===== src/rtl/alu_acc_seq.sv =====
// Accumulator sequencer in front of a combinational ALU: buffers {load, opcode, operand}
// instructions in a FIFO, feeds the ALU from acc/head, and returns results over valid/ready.
module alu_acc_seq #(
  parameter int WIDTH = 8,
  parameter int OPW   = 3,
  parameter int DEPTH = 4
) (
  input  logic                     clk,
  input  logic                     rst,
  input  logic                     in_valid,
  output logic                     in_ready,
  input  logic [OPW-1:0]           in_opcode,
  input  logic [WIDTH-1:0]         in_operand,
  input  logic                     in_load,
  output logic [WIDTH-1:0]         alu_a,
  output logic [WIDTH-1:0]         alu_b,
  output logic [OPW-1:0]           alu_opcode,
  input  logic [WIDTH-1:0]         alu_out,
  output logic                     res_valid,
  input  logic                     res_ready,
  output logic [WIDTH-1:0]         res_data,
  output logic [WIDTH-1:0]         acc,
  output logic [$clog2(DEPTH):0]   count
);

  localparam int PW = $clog2(DEPTH);
  localparam int CW = PW + 1;
  localparam int EW = WIDTH + OPW + 1;

  typedef enum logic {IDLE, HOLD} state_t;

  state_t            state, state_nxt;
  logic [EW-1:0]     mem [DEPTH];
  logic [PW-1:0]     wr_ptr, rd_ptr;
  logic [EW-1:0]     head;
  logic              head_load;
  logic [OPW-1:0]    head_op;
  logic [WIDTH-1:0]  head_operand;
  logic              not_empty;
  logic              push;
  logic              exec;
  logic [WIDTH-1:0]  result;

  assign head         = mem[rd_ptr];
  assign head_load    = head[EW-1];
  assign head_op      = head[WIDTH +: OPW];
  assign head_operand = head[WIDTH-1:0];

  assign not_empty = (count != '0);
  // A full FIFO refuses pushes even when the head is leaving this cycle.
  assign in_ready  = (count < CW'(DEPTH));
  assign push      = in_valid && in_ready;
  assign exec      = not_empty && (state == IDLE || res_ready);

  assign alu_a      = acc;
  assign alu_b      = not_empty ? head_operand : '0;
  assign alu_opcode = not_empty ? head_op : '0;
  assign result     = head_load ? head_operand : alu_out;

  always_ff @(posedge clk or posedge rst) begin
    if (rst) state <= IDLE;
    else     state <= state_nxt;
  end

  always_comb begin
    state_nxt = state;
    if (exec)
      state_nxt = HOLD;
    else if (state == HOLD && res_ready && !not_empty)
      state_nxt = IDLE;
  end

  always_comb begin
    res_valid = (state == HOLD);
  end

  always_ff @(posedge clk or posedge rst) begin
    if (rst) begin
      acc      <= '0;
      res_data <= '0;
    end else if (exec) begin
      acc      <= result;
      res_data <= result;
    end
  end

  always_ff @(posedge clk or posedge rst) begin
    if (rst) begin
      for (int i = 0; i < DEPTH; i++) mem[i] <= '0;
      wr_ptr <= '0;
      rd_ptr <= '0;
    end else begin
      if (push) begin
        mem[wr_ptr] <= {in_load, in_opcode, in_operand};
        wr_ptr      <= wr_ptr + PW'(1);
      end
      if (exec) rd_ptr <= rd_ptr + PW'(1);
    end
  end

  always_ff @(posedge clk or posedge rst) begin
    if (rst) begin
      count <= '0;
    end else begin
      case ({push, exec})
        2'b10:   count <= count + CW'(1);
        2'b01:   count <= count - CW'(1);
        default: count <= count;
      endcase
    end
  end

endmodule

===== config.mk =====
export PLATFORM = asap7
export DESIGN_NAME = alu_acc_seq
export DESIGN_NICKNAME = d
export VERILOG_FILES = /design/src/rtl/alu_acc_seq.sv
export SDC_FILE = /design/constraint.sdc
export NUM_CORES = 1
export LEC_CHECK = 0
export BUFFER_PORTS_ARGS = -buffer_cell BUFx3_ASAP7_75t_R
export CAP_MARGIN = 20
export CORE_ASPECT_RATIO = 2
export CORE_MARGIN = 1.2
export CORE_UTILIZATION = 40
export CORNER = BC
export CTS_CLUSTER_DIAMETER = 40
export DETAILED_ROUTE_END_ITERATION = 8
export SYNTH_ARGS = -nofsm -noshare
export SYNTH_HDL_FRONTEND = slang
export SYNTH_SLANG_ARGS = --single-unit

===== constraint.sdc =====
# times in ps, capacitances in fF
create_clock -name clk -period 242 [get_ports clk]
set_input_delay 48.4 -clock clk [delete_from_list [all_inputs] [get_ports clk]]
set_output_delay 48.4 -clock clk [all_outputs]
set_load 1 [all_outputs]

==> flow_metrics.py, run 1 <==
metrics = {
    "status": {
        "status": "finished with violations",
        "violations": "negative setup slack",
    },
    "placement": {
        "gp_congestion": 0.5192,
        "io_buffers": 63,
        "dpl_worst_slack_ps": 35.98,
        "placement.cell_area_um2": 62.05,
        "dp_hpwl_um": 757.2,
    },
    "timing": {
        "grt_setup_unrepaired": "yes",
        "finalCritPeriodShare_pct": 100.8,
        "slew_violations": 0,
        "relSlewSlack_pct": 71.04,
        "setup_viol": 8,
        "skew_ps": 2.405,
        "final-hold-violation-count": 0,
        "fmax_mhz": 4101,
        "fin_crit_ps": 243.8,
        "whs_ps": 17.02,
        "setup_ws_ps": -1.842,
        "worstMarginPinSlew_ps": 92.66,
    },
    "clock_network": {
        "h-tree-depth": 3,
        "clk_path_buf_depth": 2,
        "clkSinkCount": 64,
        "cts_buffers": 9,
        "clock_latency_ps": 45,
        "holdBufCountCts": 0,
        "clk_pin_slew_ps": 15,
        "cts.root.buffer_cell": "BUFx4",
        "tritoncts": "built",
    },
    "worst_setup_path": {
        "cp.arrival_ps": 195,
        "r2r_start": "count[2]$_DFFE_PP0P_",
        "cp_max_fo": 11,
        "cp-start-kind": "flip-flop",
        "r2r_end": "mem[1]$_DFFE_PP0P_",
        "r2r_cells": 6,
        "worstSetupPathType": "flip-flop to output port",
        "setup.worst_path.end": "alu_b[7]",
        "cp-startpoint": "rd_ptr[0]$_DFFE_PP0P_",
        "cp-end-kind": "output port",
        "required_ps": 194,
        "r2r_slack_ps": 41,
    },
    "floorplan": {
        "coreArea_um2": 128.2,
        "row_count": 59,
        "initial_core_util_pct": 40.96,
        "die_x_um": 10.50,
        "dieArea_um2": 195.3,
        "die_y_um": 18.60,
        "io_pins": 64,
    },
    "drt": {
        "wl_per_cell_um": 1.888,
        "drcViolationCount": 0,
        "ant_nets": 0,
        "totalWireLength_mm": 1.125,
        "vias": 3575,
        "first_iter_violations": 67,
        "dr.pass1.iters": 4,
        "viasPerCell": 5.998,
    },
    "synth": {
        "yosys.area_share.simple_pct": 14.80,
        "yosysSeqAreaShare_pct": 46.21,
        "synth.distinct_cells": 24,
        "syn_area_um2": 52.50,
        "syn_area_per_cell_um2": 0.1467,
        "ys_ff_latch": 64,
        "ys_warn_count": 1,
        "synth_comb_area_leader": "compound AO/OA/AOI/OAI gates",
        "synthAdderAreaFrac_pct": 0,
        "synth-compound-area-share_pct": 27.33,
        "syn-instance-count": 358,
        "synth_xor_xnor_area_share_pct": 1.833,
    },
    "final_layout": {
        "design_area_um2": 64.78,
        "layout_common_cells": "BUFx3, DFFASRHQNx1, TIEHIx1, NAND2x1, OA21x2",
        "final_common_cell": "BUFx3",
        "nFillCells": 720,
        "antenna_cells": 0,
        "syn_to_final_growth_pct": 23.38,
        "nets": 499,
        "final_util_pct": 50.54,
        "final_layout_size_suffix_gt1_share_pct": 44.14,
    },
    "global_route": {
        "grt_pass1_vias": 3411,
        "gr-total-overflow": 0,
        "grtUsageTotal_pct": 7.226,
        "grt_max_degree": 42,
        "grt_first_pass_wirelength_mm": 1.755,
    },
    "power": {
        "p_leak_nw": 32.27,
        "total_power_mw": 2.680,
        "peakVddDrop_uv": 6782,
        "power.density_nw_per_um2": 41370,
    },
    "job": {
        "cap_violations": 0,
    },
    "hold_path": {
        "hold_class": "input pin to asynchronous set/reset pin",
    },
}
[synth_stat cells]
cell / instances / area share (%)
DFFASRHQNx1: 64 / 46
NAND2x1: 63 / 10
OA21x2: 60 / 12
INVx1: 38 / 3.2
OA211x2: 30 / 6.7
BUFx2: 29 / 4.0
AO21x1: 22 / 3.7
AO211x2: 10 / 4.4
OR4x1: 8 / 1.6
XNOR2x2: 6 / 1.8
BUFx3: 4 / 0.67
OR3x1: 4 / 0.67
BUFx4f: 3 / 0.67
AND2x4: 2 / 0.56
AND3x1: 2 / 0.33
AOI211x1: 2 / 0.67
BUFx12f: 2 / 1.0
INVx2: 2 / 0.22
NAND2x2: 2 / 0.56
AND2x2: 1 / 0.17
NAND3x1: 1 / 0.31
OAI21x1: 1 / 0.22
OR2x2: 1 / 0.17
TIEHIx1: 1 / 0.083
[cell type report]
cell class	count	area [um^2]	area share, %
multi-input cells	215	23.14	35.72
repair buffers	81	7.757	11.97
flip-flops and latches	64	24.26	37.45
well taps	118	3.441	5.312
clock buffers	14	1.589	2.453
inverters	40	1.793	2.768
tie cells	64	2.799	4.321
[routing by layer]
| layer | up-vias | routed length [um] | global-route usage [%] |
|---|---|---|---|
| M3 | 153 | 613 | 16.37 |
| M6 | 0 | 0 | 0 |
| M5 | 0 | 34 | 2.211 |
| M2 | 2028 | 404 | 14.39 |
| M1 | 1356 | - | - |
| M4 | 38 | 72 | 1.934 |
| M7 | - | 0 | 0 |
[repair_timing]
action	in CTS	in global routing
resized for setup	7	2
gates cloned	3	0
setup endpoints to repair	11	11
endpoints found under the hold margin	0	0
pin swaps	1	0
setup buffers	4	1
[through the flow]
step                      setup TNS [ps]  instances
after floorplan                        0        421
after global placement                 0        574
after detailed placement               0        574
after CTS                         -16.74        595
after global routing              -65.32        596
final                             -9.571        596
[worst max-delay path: stages (launching register included)]
cell         delay (ps)
DFFASRHQNx1          46
BUFx6f               20
BUFx12f              16
NAND2x1               6
OA211x2              27
OA21x2               18
BUFx3                13
[sequential cells by signal (all words and copies together), names as in the netlist]
register   flops
mem           48
acc            8
count          3
rd_ptr         2
wr_ptr         2
res_valid      1
[cells by family after synthesis]
group                     after synthesis
xor gates and xnor gates                6
buffers and inverters                  78
DFF                                    64
and+or+nand+nor                        84
AOI/OAI and AO/OA                     125
other                                   1
[worst min-delay path by stage]
stage | slack [ps] | to | startpoint | depth (start not counted)
finish | 17 | mem[22]$_DFFE_PP0P_ | rst | 2
floorplan | 47 | mem[0]$_DFFE_PP0P_ | mem[0]$_DFFE_PP0P_ | 2
global route | 14 | mem[12]$_DFFE_PP0P_ | in_operand[0] | 2
global placement | 48 | mem[8]$_DFFE_PP0P_ | mem[8]$_DFFE_PP0P_ | 2
CTS | 16 | res_valid$_DFFE_PP0P_ | res_ready | 3
detailed placement | 48 | mem[4]$_DFFE_PP0P_ | mem[4]$_DFFE_PP0P_ | 2
[report_power, final]
group	internal (mW)	switching (mW)
registers	0.701	0.134
logic	0.903	0.657
clock network	0.154	0.132
total	1.76	0.922
No activity file was read; power rests on OpenSTA's default activity.
==> inputs of run 2 (changes only) <==
--- a/config.mk
+++ b/config.mk
@@ -13,6 +13,7 @@
 export CORNER = BC
 export CTS_CLUSTER_DIAMETER = 40
 export DETAILED_ROUTE_END_ITERATION = 8
+export RECOVER_POWER = 25
 export SYNTH_ARGS = -nofsm -noshare
 export SYNTH_HDL_FRONTEND = slang
 export SYNTH_SLANG_ARGS = --single-unit
==> flow_metrics.py, run 2 (same netlist as run 1, synthesis figures left out) <==
metrics = {
    "status": {
        "status": "finished with violations",
        "violations": "negative setup slack",
    },
    "hold_path": {
        "hp-start": "res_ready",
        "hold_class": "input pin to flip-flop",
    },
    "timing": {
        "fmax_mhz": 4103,
        "grt_setup_unrepaired": "yes",
        "final-hold-violation-count": 0,
        "slew_violations": 0,
        "setup_viol": 8,
        "skew_ps": 2.403,
        "worstMarginPinSlew_ps": 157.8,
        "finalCritPeriodShare_pct": 100.7,
        "relSlewSlack_pct": 50.67,
        "fin_crit_ps": 243.7,
        "setup_ws_ps": -1.718,
    },
    "floorplan": {
        "die_x_um": 10.50,
        "row_count": 59,
        "dieArea_um2": 195.3,
        "coreArea_um2": 128.2,
        "die_y_um": 18.60,
        "initial_core_util_pct": 40.96,
        "io_pins": 64,
    },
    "worst_setup_path": {
        "required_ps": 194,
        "crit_slowest_cell": "DFFASRHQNx1",
        "worstSetupPathType": "flip-flop to output port",
        "cp.arrival_ps": 195,
        "max_stage_delay_ps": 46,
        "r2r_start": "count[2]$_DFFE_PP0P_",
        "cp_max_fo": 11,
        "cp-start-kind": "flip-flop",
        "cp-end-kind": "output port",
        "crit_family": "buffers and inverters",
        "cp-startpoint": "rd_ptr[0]$_DFFE_PP0P_",
        "crit_buf_inv": 3,
        "path_cells": "BUFx6f > BUFx12f > NAND2x1 > OA211x2 > OA21x2 > BUFx3",
    },
    "placement": {
        "placement.cell_area_um2": 62.05,
        "dpl_worst_slack_ps": 35.98,
        "dp_hpwl_um": 757.2,
        "dp_cells": 574,
        "io_buffers": 63,
        "gp_congestion": 0.5192,
    },
    "power": {
        "switching_share_pct": 34.40,
        "combPwrFrac_pct": 58.1,
        "peakVddDrop_uv": 6794,
        "power.density_nw_per_um2": 41430,
        "internal-power_mw": 1.758,
        "p_switching_mw": 0.9218,
        "p_leak_nw": 32.14,
        "pwr-share-clk_pct": 10.7,
        "total_power_mw": 2.680,
        "power_frac_seq_pct": 31.2,
    },
    "final_layout": {
        "layout_common_cells": "BUFx3, DFFASRHQNx1, TIEHIx1, NAND2x1, OA21x2",
        "final_common_cell": "BUFx3",
        "final_layout_size_suffix_gt1_share_pct": 43.93,
        "nets": 499,
        "antenna_cells": 0,
        "syn_to_final_growth_pct": 23.19,
        "reg_top3": "mem (48), acc (8), count (3)",
        "design_area_um2": 64.68,
        "regMostFlops": "mem",
        "finalNonFillerCells": 596,
        "final_util_pct": 50.46,
        "nFillCells": 722,
        "largest_reg_flops": 48,
    },
    "clock_network": {
        "clk_path_buf_depth": 2,
        "clk_pin_slew_ps": 15,
        "cts.root.buffer_cell": "BUFx4",
        "clock_latency_ps": 45,
        "holdBufCountCts": 0,
        "tritoncts": "built",
        "clkSinkCount": 64,
        "cts_buffers": 9,
        "h-tree-depth": 3,
    },
    "drt": {
        "first_iter_violations": 67,
        "wl_per_cell_um": 1.886,
        "drcViolationCount": 0,
        "viasPerCell": 5.975,
        "totalWireLength_mm": 1.124,
        "vias": 3561,
        "route.m3.wl_um": 612,
        "route.m4.wl_um": 73,
        "wirelength_m2_um": 404,
        "dr.pass1.iters": 4,
        "dr.max_layer_used": "M5",
        "ant_nets": 0,
    },
    "global_route": {
        "gr-total-overflow": 0,
        "grt_max_degree": 42,
        "grt_pass1_vias": 3411,
        "grtUsageTotal_pct": 7.226,
        "grt_first_pass_wirelength_mm": 1.755,
    },
    "job": {
        "cap_violations": 0,
    },
}
run 2: cell types whose count changed in the layout (fill, tap and decap cells not counted):
cell,previous run,this run
BUFx2,2,4
INVx1,37,38
BUFx3,72,71
BUFx6f,4,3
INVx2,3,2
run 2: final cells by class:
cell class                      count  area, um^2  area share, %
Sequential cell                    64       24.26          37.51
Timing Repair Buffer               81       7.669          11.86
Tap cell                          118       3.441          5.320
Tie cell                           64       2.799          4.328
Inverter                           40       1.779          2.750
Multi-Input combinational cell    215       23.14          35.78
Clock buffer                       14       1.589          2.457
run 2: through the flow:
stage / hold WS, ps / TNS [ps]
2_1_floorplan: 46.91 / 0
3_3_place_gp: 48.24 / 0
3_5_place_dp: 48.06 / 0
4_1_cts: 15.65 / -16.74
5_1_grt: 14.48 / -65.32
6_report: 17.82 / -8.208
run 2: path summary, 6_finish.rpt:
check,end,slack (ps),cells after the start
worst min register to register,mem[4]$_DFFE_PP0P_,49,2
worst max register to register,mem[1]$_DFFE_PP0P_,41,6
worst min-delay path,res_valid$_DFFE_PP0P_,18,3
worst max-delay path,alu_b[7],-2,6
max in group asynchronous,mem[1]$_DFFE_PP0P_,86,3
min in group asynchronous,mem[22]$_DFFE_PP0P_,41,2
run 2: power by group through the flow:
| stage | registers, mW | logic [mW] | clock network [mW] |
|---|---|---|---|
| after floorplan | 0.850 | 1.20 | 0 |
| after global placement | 0.857 | 1.47 | 0 |
| after CTS | 0.835 | 1.56 | 0.290 |
| after global routing | 0.847 | 1.63 | 0.302 |
| after detailed placement | 0.860 | 1.48 | 0 |
| final | 0.836 | 1.56 | 0.286 |
run 2: worst reg2reg max path: stages (launching register included):
cell         delay, ps
DFFASRHQNx1         47
BUFx3               21
NAND2x2             13
OR3x1               43
BUFx6f              28
NAND2x1             18
OA21x2              16
run 2: what timing repair did:
action / 4_1_cts / 5_1_grt
pin swaps: 1 / 0
gates resized for setup: 7 / 2
gates cloned: 3 / 0
endpoints found under the setup margin: 11 / 11
setup buffers: 4 / 1
run 2: per-layer routing:
metal,vias to the layer above,track usage (%)
M1,1356,-
M2,2018,14.39
M3,151,16.37
M4,36,1.934
M5,0,2.211
M6,0,0
M7,-,0
==> inputs of run 3 (changes only) <==
--- a/config.mk
+++ b/config.mk
@@ -5,6 +5,7 @@
 export SDC_FILE = /design/constraint.sdc
 export NUM_CORES = 1
 export LEC_CHECK = 0
+export ABC_AREA = 1
 export BUFFER_PORTS_ARGS = -buffer_cell BUFx3_ASAP7_75t_R
 export CAP_MARGIN = 20
 export CORE_ASPECT_RATIO = 2
@@ -13,7 +14,6 @@
 export CORNER = BC
 export CTS_CLUSTER_DIAMETER = 40
 export DETAILED_ROUTE_END_ITERATION = 8
-export RECOVER_POWER = 25
 export SYNTH_ARGS = -nofsm -noshare
 export SYNTH_HDL_FRONTEND = slang
 export SYNTH_SLANG_ARGS = --single-unit
==> flow_metrics.py, run 3 <==
metrics = {
    "synth": {
        "yosys.area.top_type": "DFFASRHQNx1",
        "synth.distinct_cells": 29,
        "syn-instance-count": 345,
        "syn_area_um2": 50.77,
        "synth_area_leaders": "DFFASRHQNx1, AO21x1, NOR2x1",
        "ys_ff_latch": 64,
        "synth_ff_type": "DFFASRHQNx1",
        "syn_area_per_cell_um2": 0.1472,
        "yosysSeqAreaShare_pct": 47.79,
        "synthTopCellsByCount": "AO21x1, DFFASRHQNx1, NOR2x1, NAND2x1",
        "synth_top_area_share_pct": 47.79,
        "ys_warn_count": 1,
        "synth_async_sr_flop_share_pct": 100.0,
        "synth_most_common_cell": "AO21x1",
    },
    "worst_setup_path": {
        "required_ps": 194,
        "cp_max_fo": 10,
        "crit_slowest_cell": "DFFASRHQNx1",
        "r2r_slack_ps": 44,
        "cp.arrival_ps": 192,
        "cp-startpoint": "rd_ptr[0]$_DFFE_PP0P_",
        "max_stage_delay_ps": 51,
        "r2r_end": "mem[23]$_DFFE_PP0P_",
        "path_common_cell": "AO21x1",
        "setup.worst_path.end": "alu_b[2]",
        "crit_buf_inv": 2,
        "cp.depth": 6,
        "r2r_start": "count[2]$_DFFE_PP0P_",
        "worstSetupPathType": "flip-flop to output port",
        "cp-start-kind": "flip-flop",
        "cp-end-kind": "output port",
        "path_cells": "BUFx6f > AO21x1 > AO21x1 > NAND2x1 > AND2x2 > BUFx3",
        "r2r_cells": 7,
        "crit_family": "flip-flops",
    },
    "clock_network": {
        "cts_buffers": 9,
        "clkSinkCount": 64,
        "clk_pin_slew_ps": 15,
        "h-tree-depth": 3,
        "tritoncts": "built",
        "clk_path_buf_depth": 2,
        "cts.root.buffer_cell": "BUFx4",
        "holdBufCountCts": 0,
        "clock_latency_ps": 46,
    },
    "drt": {
        "route.m3.wl_um": 526,
        "viasPerCell": 5.609,
        "first_iter_violations": 49,
        "wl_per_cell_um": 1.666,
        "dr.pass1.iters": 4,
        "route.m4.wl_um": 55,
        "wirelength_m2_um": 368,
        "vias": 3326,
        "drcViolationCount": 0,
        "ant_nets": 0,
        "totalWireLength_um": 988,
    },
    "floorplan": {
        "io_pins": 64,
        "coreArea_um2": 123.5,
        "die_y_um": 18.33,
        "die_x_um": 10.37,
        "initial_core_util_pct": 41.12,
        "dieArea_um2": 190.0,
        "row_count": 58,
    },
    "timing": {
        "setup_viol": 0,
        "slew_violations": 0,
        "fmax_mhz": 4158,
        "finalCritPeriodShare_pct": 99.38,
        "whs_ps": 14.60,
        "final-hold-violation-count": 0,
        "skew_ps": 3.462,
        "fin_crit_ps": 240.5,
        "worstMarginPinSlew_ps": 75.41,
        "relSlewSlack_pct": 76.43,
        "grt_setup_unrepaired": "yes",
    },
    "final_layout": {
        "largest_reg_flops": 48,
        "final_common_cell": "BUFx3",
        "regMostFlops": "mem",
        "antenna_cells": 0,
        "syn_to_final_growth_pct": 25.79,
        "nFillCells": 702,
        "reg_top3": "mem (48), acc (8), count (3)",
        "layout_common_cells": "BUFx3, AO21x1, DFFASRHQNx1, TIEHIx1, NOR2x1",
        "design_area_um2": 63.86,
        "nets": 498,
        "final_layout_size_suffix_gt1_share_pct": 34.17,
    },
    "hold_path": {
        "hold_class": "input pin to asynchronous set/reset pin",
    },
    "power": {
        "switching_share_pct": 37.30,
        "combPwrFrac_pct": 59.6,
        "p_switching_mw": 1.060,
        "p_leak_nw": 30.99,
        "power.density_nw_per_um2": 44510,
        "power_frac_seq_pct": 30.3,
        "internal-power_mw": 1.782,
        "pwr-share-clk_pct": 10.0,
        "peakVddDrop_uv": 6888,
    },
    "global_route": {
        "gr-total-overflow": 0,
        "grtUsageTotal_pct": 6.525,
        "grt_pass1_vias": 3161,
        "grt_first_pass_wirelength_mm": 1.595,
        "grt_max_degree": 44,
    },
    "placement": {
        "placement.cell_area_um2": 60.29,
        "gp_congestion": 0.5300,
        "io_buffers": 63,
        "dp_hpwl_um": 691.1,
    },
    "job": {
        "cap_violations": 0,
    },
    "status": {
        "status": "completed",
    },
}
run 3: timing repair:
action	4_1_cts	5_1_grt
endpoints found under the setup margin	11	8
resized for setup	9	2
cloned	1	0
pin swaps	4	10
endpoints found under the hold margin	0	0
setup buffers	9	8
run 3: worst min path at each step:
stage / from / endpoint / slack (ps)
2_1_floorplan: acc[4]$_DFFE_PP0P_ / acc[4]$_DFFE_PP0P_ / 38
3_3_place_gp: acc[5]$_DFFE_PP0P_ / acc[5]$_DFFE_PP0P_ / 39
3_5_place_dp: acc[7]$_DFFE_PP0P_ / acc[7]$_DFFE_PP0P_ / 39
4_1_cts: alu_out[4] / acc[4]$_DFFE_PP0P_ / 14
5_1_grt: alu_out[0] / acc[0]$_DFFE_PP0P_ / 14
6_report: rst / count[2]$_DFFE_PP0P_ / 15
run 3: worst register-to-register path: cells and delay by family (launching register included):
family          cells  stage delay [ps]
simple gates        3               67
flops               1               47
compound gates      1               13
buf+inv             3               58
run 3: power by group through the flow:
| stage | clock network [mW] | registers, mW | logic (mW) |
|---|---|---|---|
| floorplan | 0 | 0.857 | 1.28 |
| global placement | 0 | 0.878 | 1.55 |
| detailed placement | 0 | 0.878 | 1.56 |
| CTS | 0.289 | 0.864 | 1.65 |
| global route | 0.301 | 0.876 | 1.78 |
| finish | 0.285 | 0.862 | 1.70 |
run 3: cell type report:
class | instances | area, um^2 | share of cell area [%]
Sequential cell | 64 | 24.26 | 37.99
Inverter | 21 | 1.123 | 1.758
Multi-Input combinational cell | 224 | 22.21 | 34.77
Tap cell | 116 | 3.383 | 5.297
Timing Repair Buffer | 89 | 8.427 | 13.20
Tie cell | 64 | 2.799 | 4.384
Clock buffer | 14 | 1.589 | 2.489
Timing Repair inverter | 1 | 0.07290 | 0.1142
run 3: stage by stage:
| stage | TNS (ps) | util [%] | worst slack [ps] | cells | power (mW) |
|---|---|---|---|---|---|
| after floorplan | 0 | - | 39.79 | 408 | 2.135 |
| after global placement | 0 | 48.83 | 39.01 | 561 | 2.428 |
| after CTS | -2.472 | 51.04 | -0.7203 | 585 | 2.801 |
| after detailed placement | 0 | 48.83 | 37.93 | 561 | 2.435 |
| final | 0 | 51.72 | 1.512 | 593 | 2.842 |
| after global routing | -47.52 | 51.72 | -6.906 | 593 | 2.955 |
run 3: routing by layer:
layer / part of all wire [%] / GRT usage [%] / up-vias
M1: - / - / 1300
M2: 37 / 13.32 / 1861
M3: 53 / 13.97 / 127
M4: 5.6 / 1.863 / 38
M5: 3.8 / 2.574 / 0
M6: 0 / 0 / 0
M7: 0 / 0 / -
run 3: logic make-up after synthesis:
family,count (synthesis),share of synthesized area (%)
and+or+nand+nor,102,18.70
other,1,0.08616
buffers and inverters,56,8.386
AOI/OAI and AO/OA,115,22.80
xor gates and xnor gates,7,2.240
DFF,64,47.79
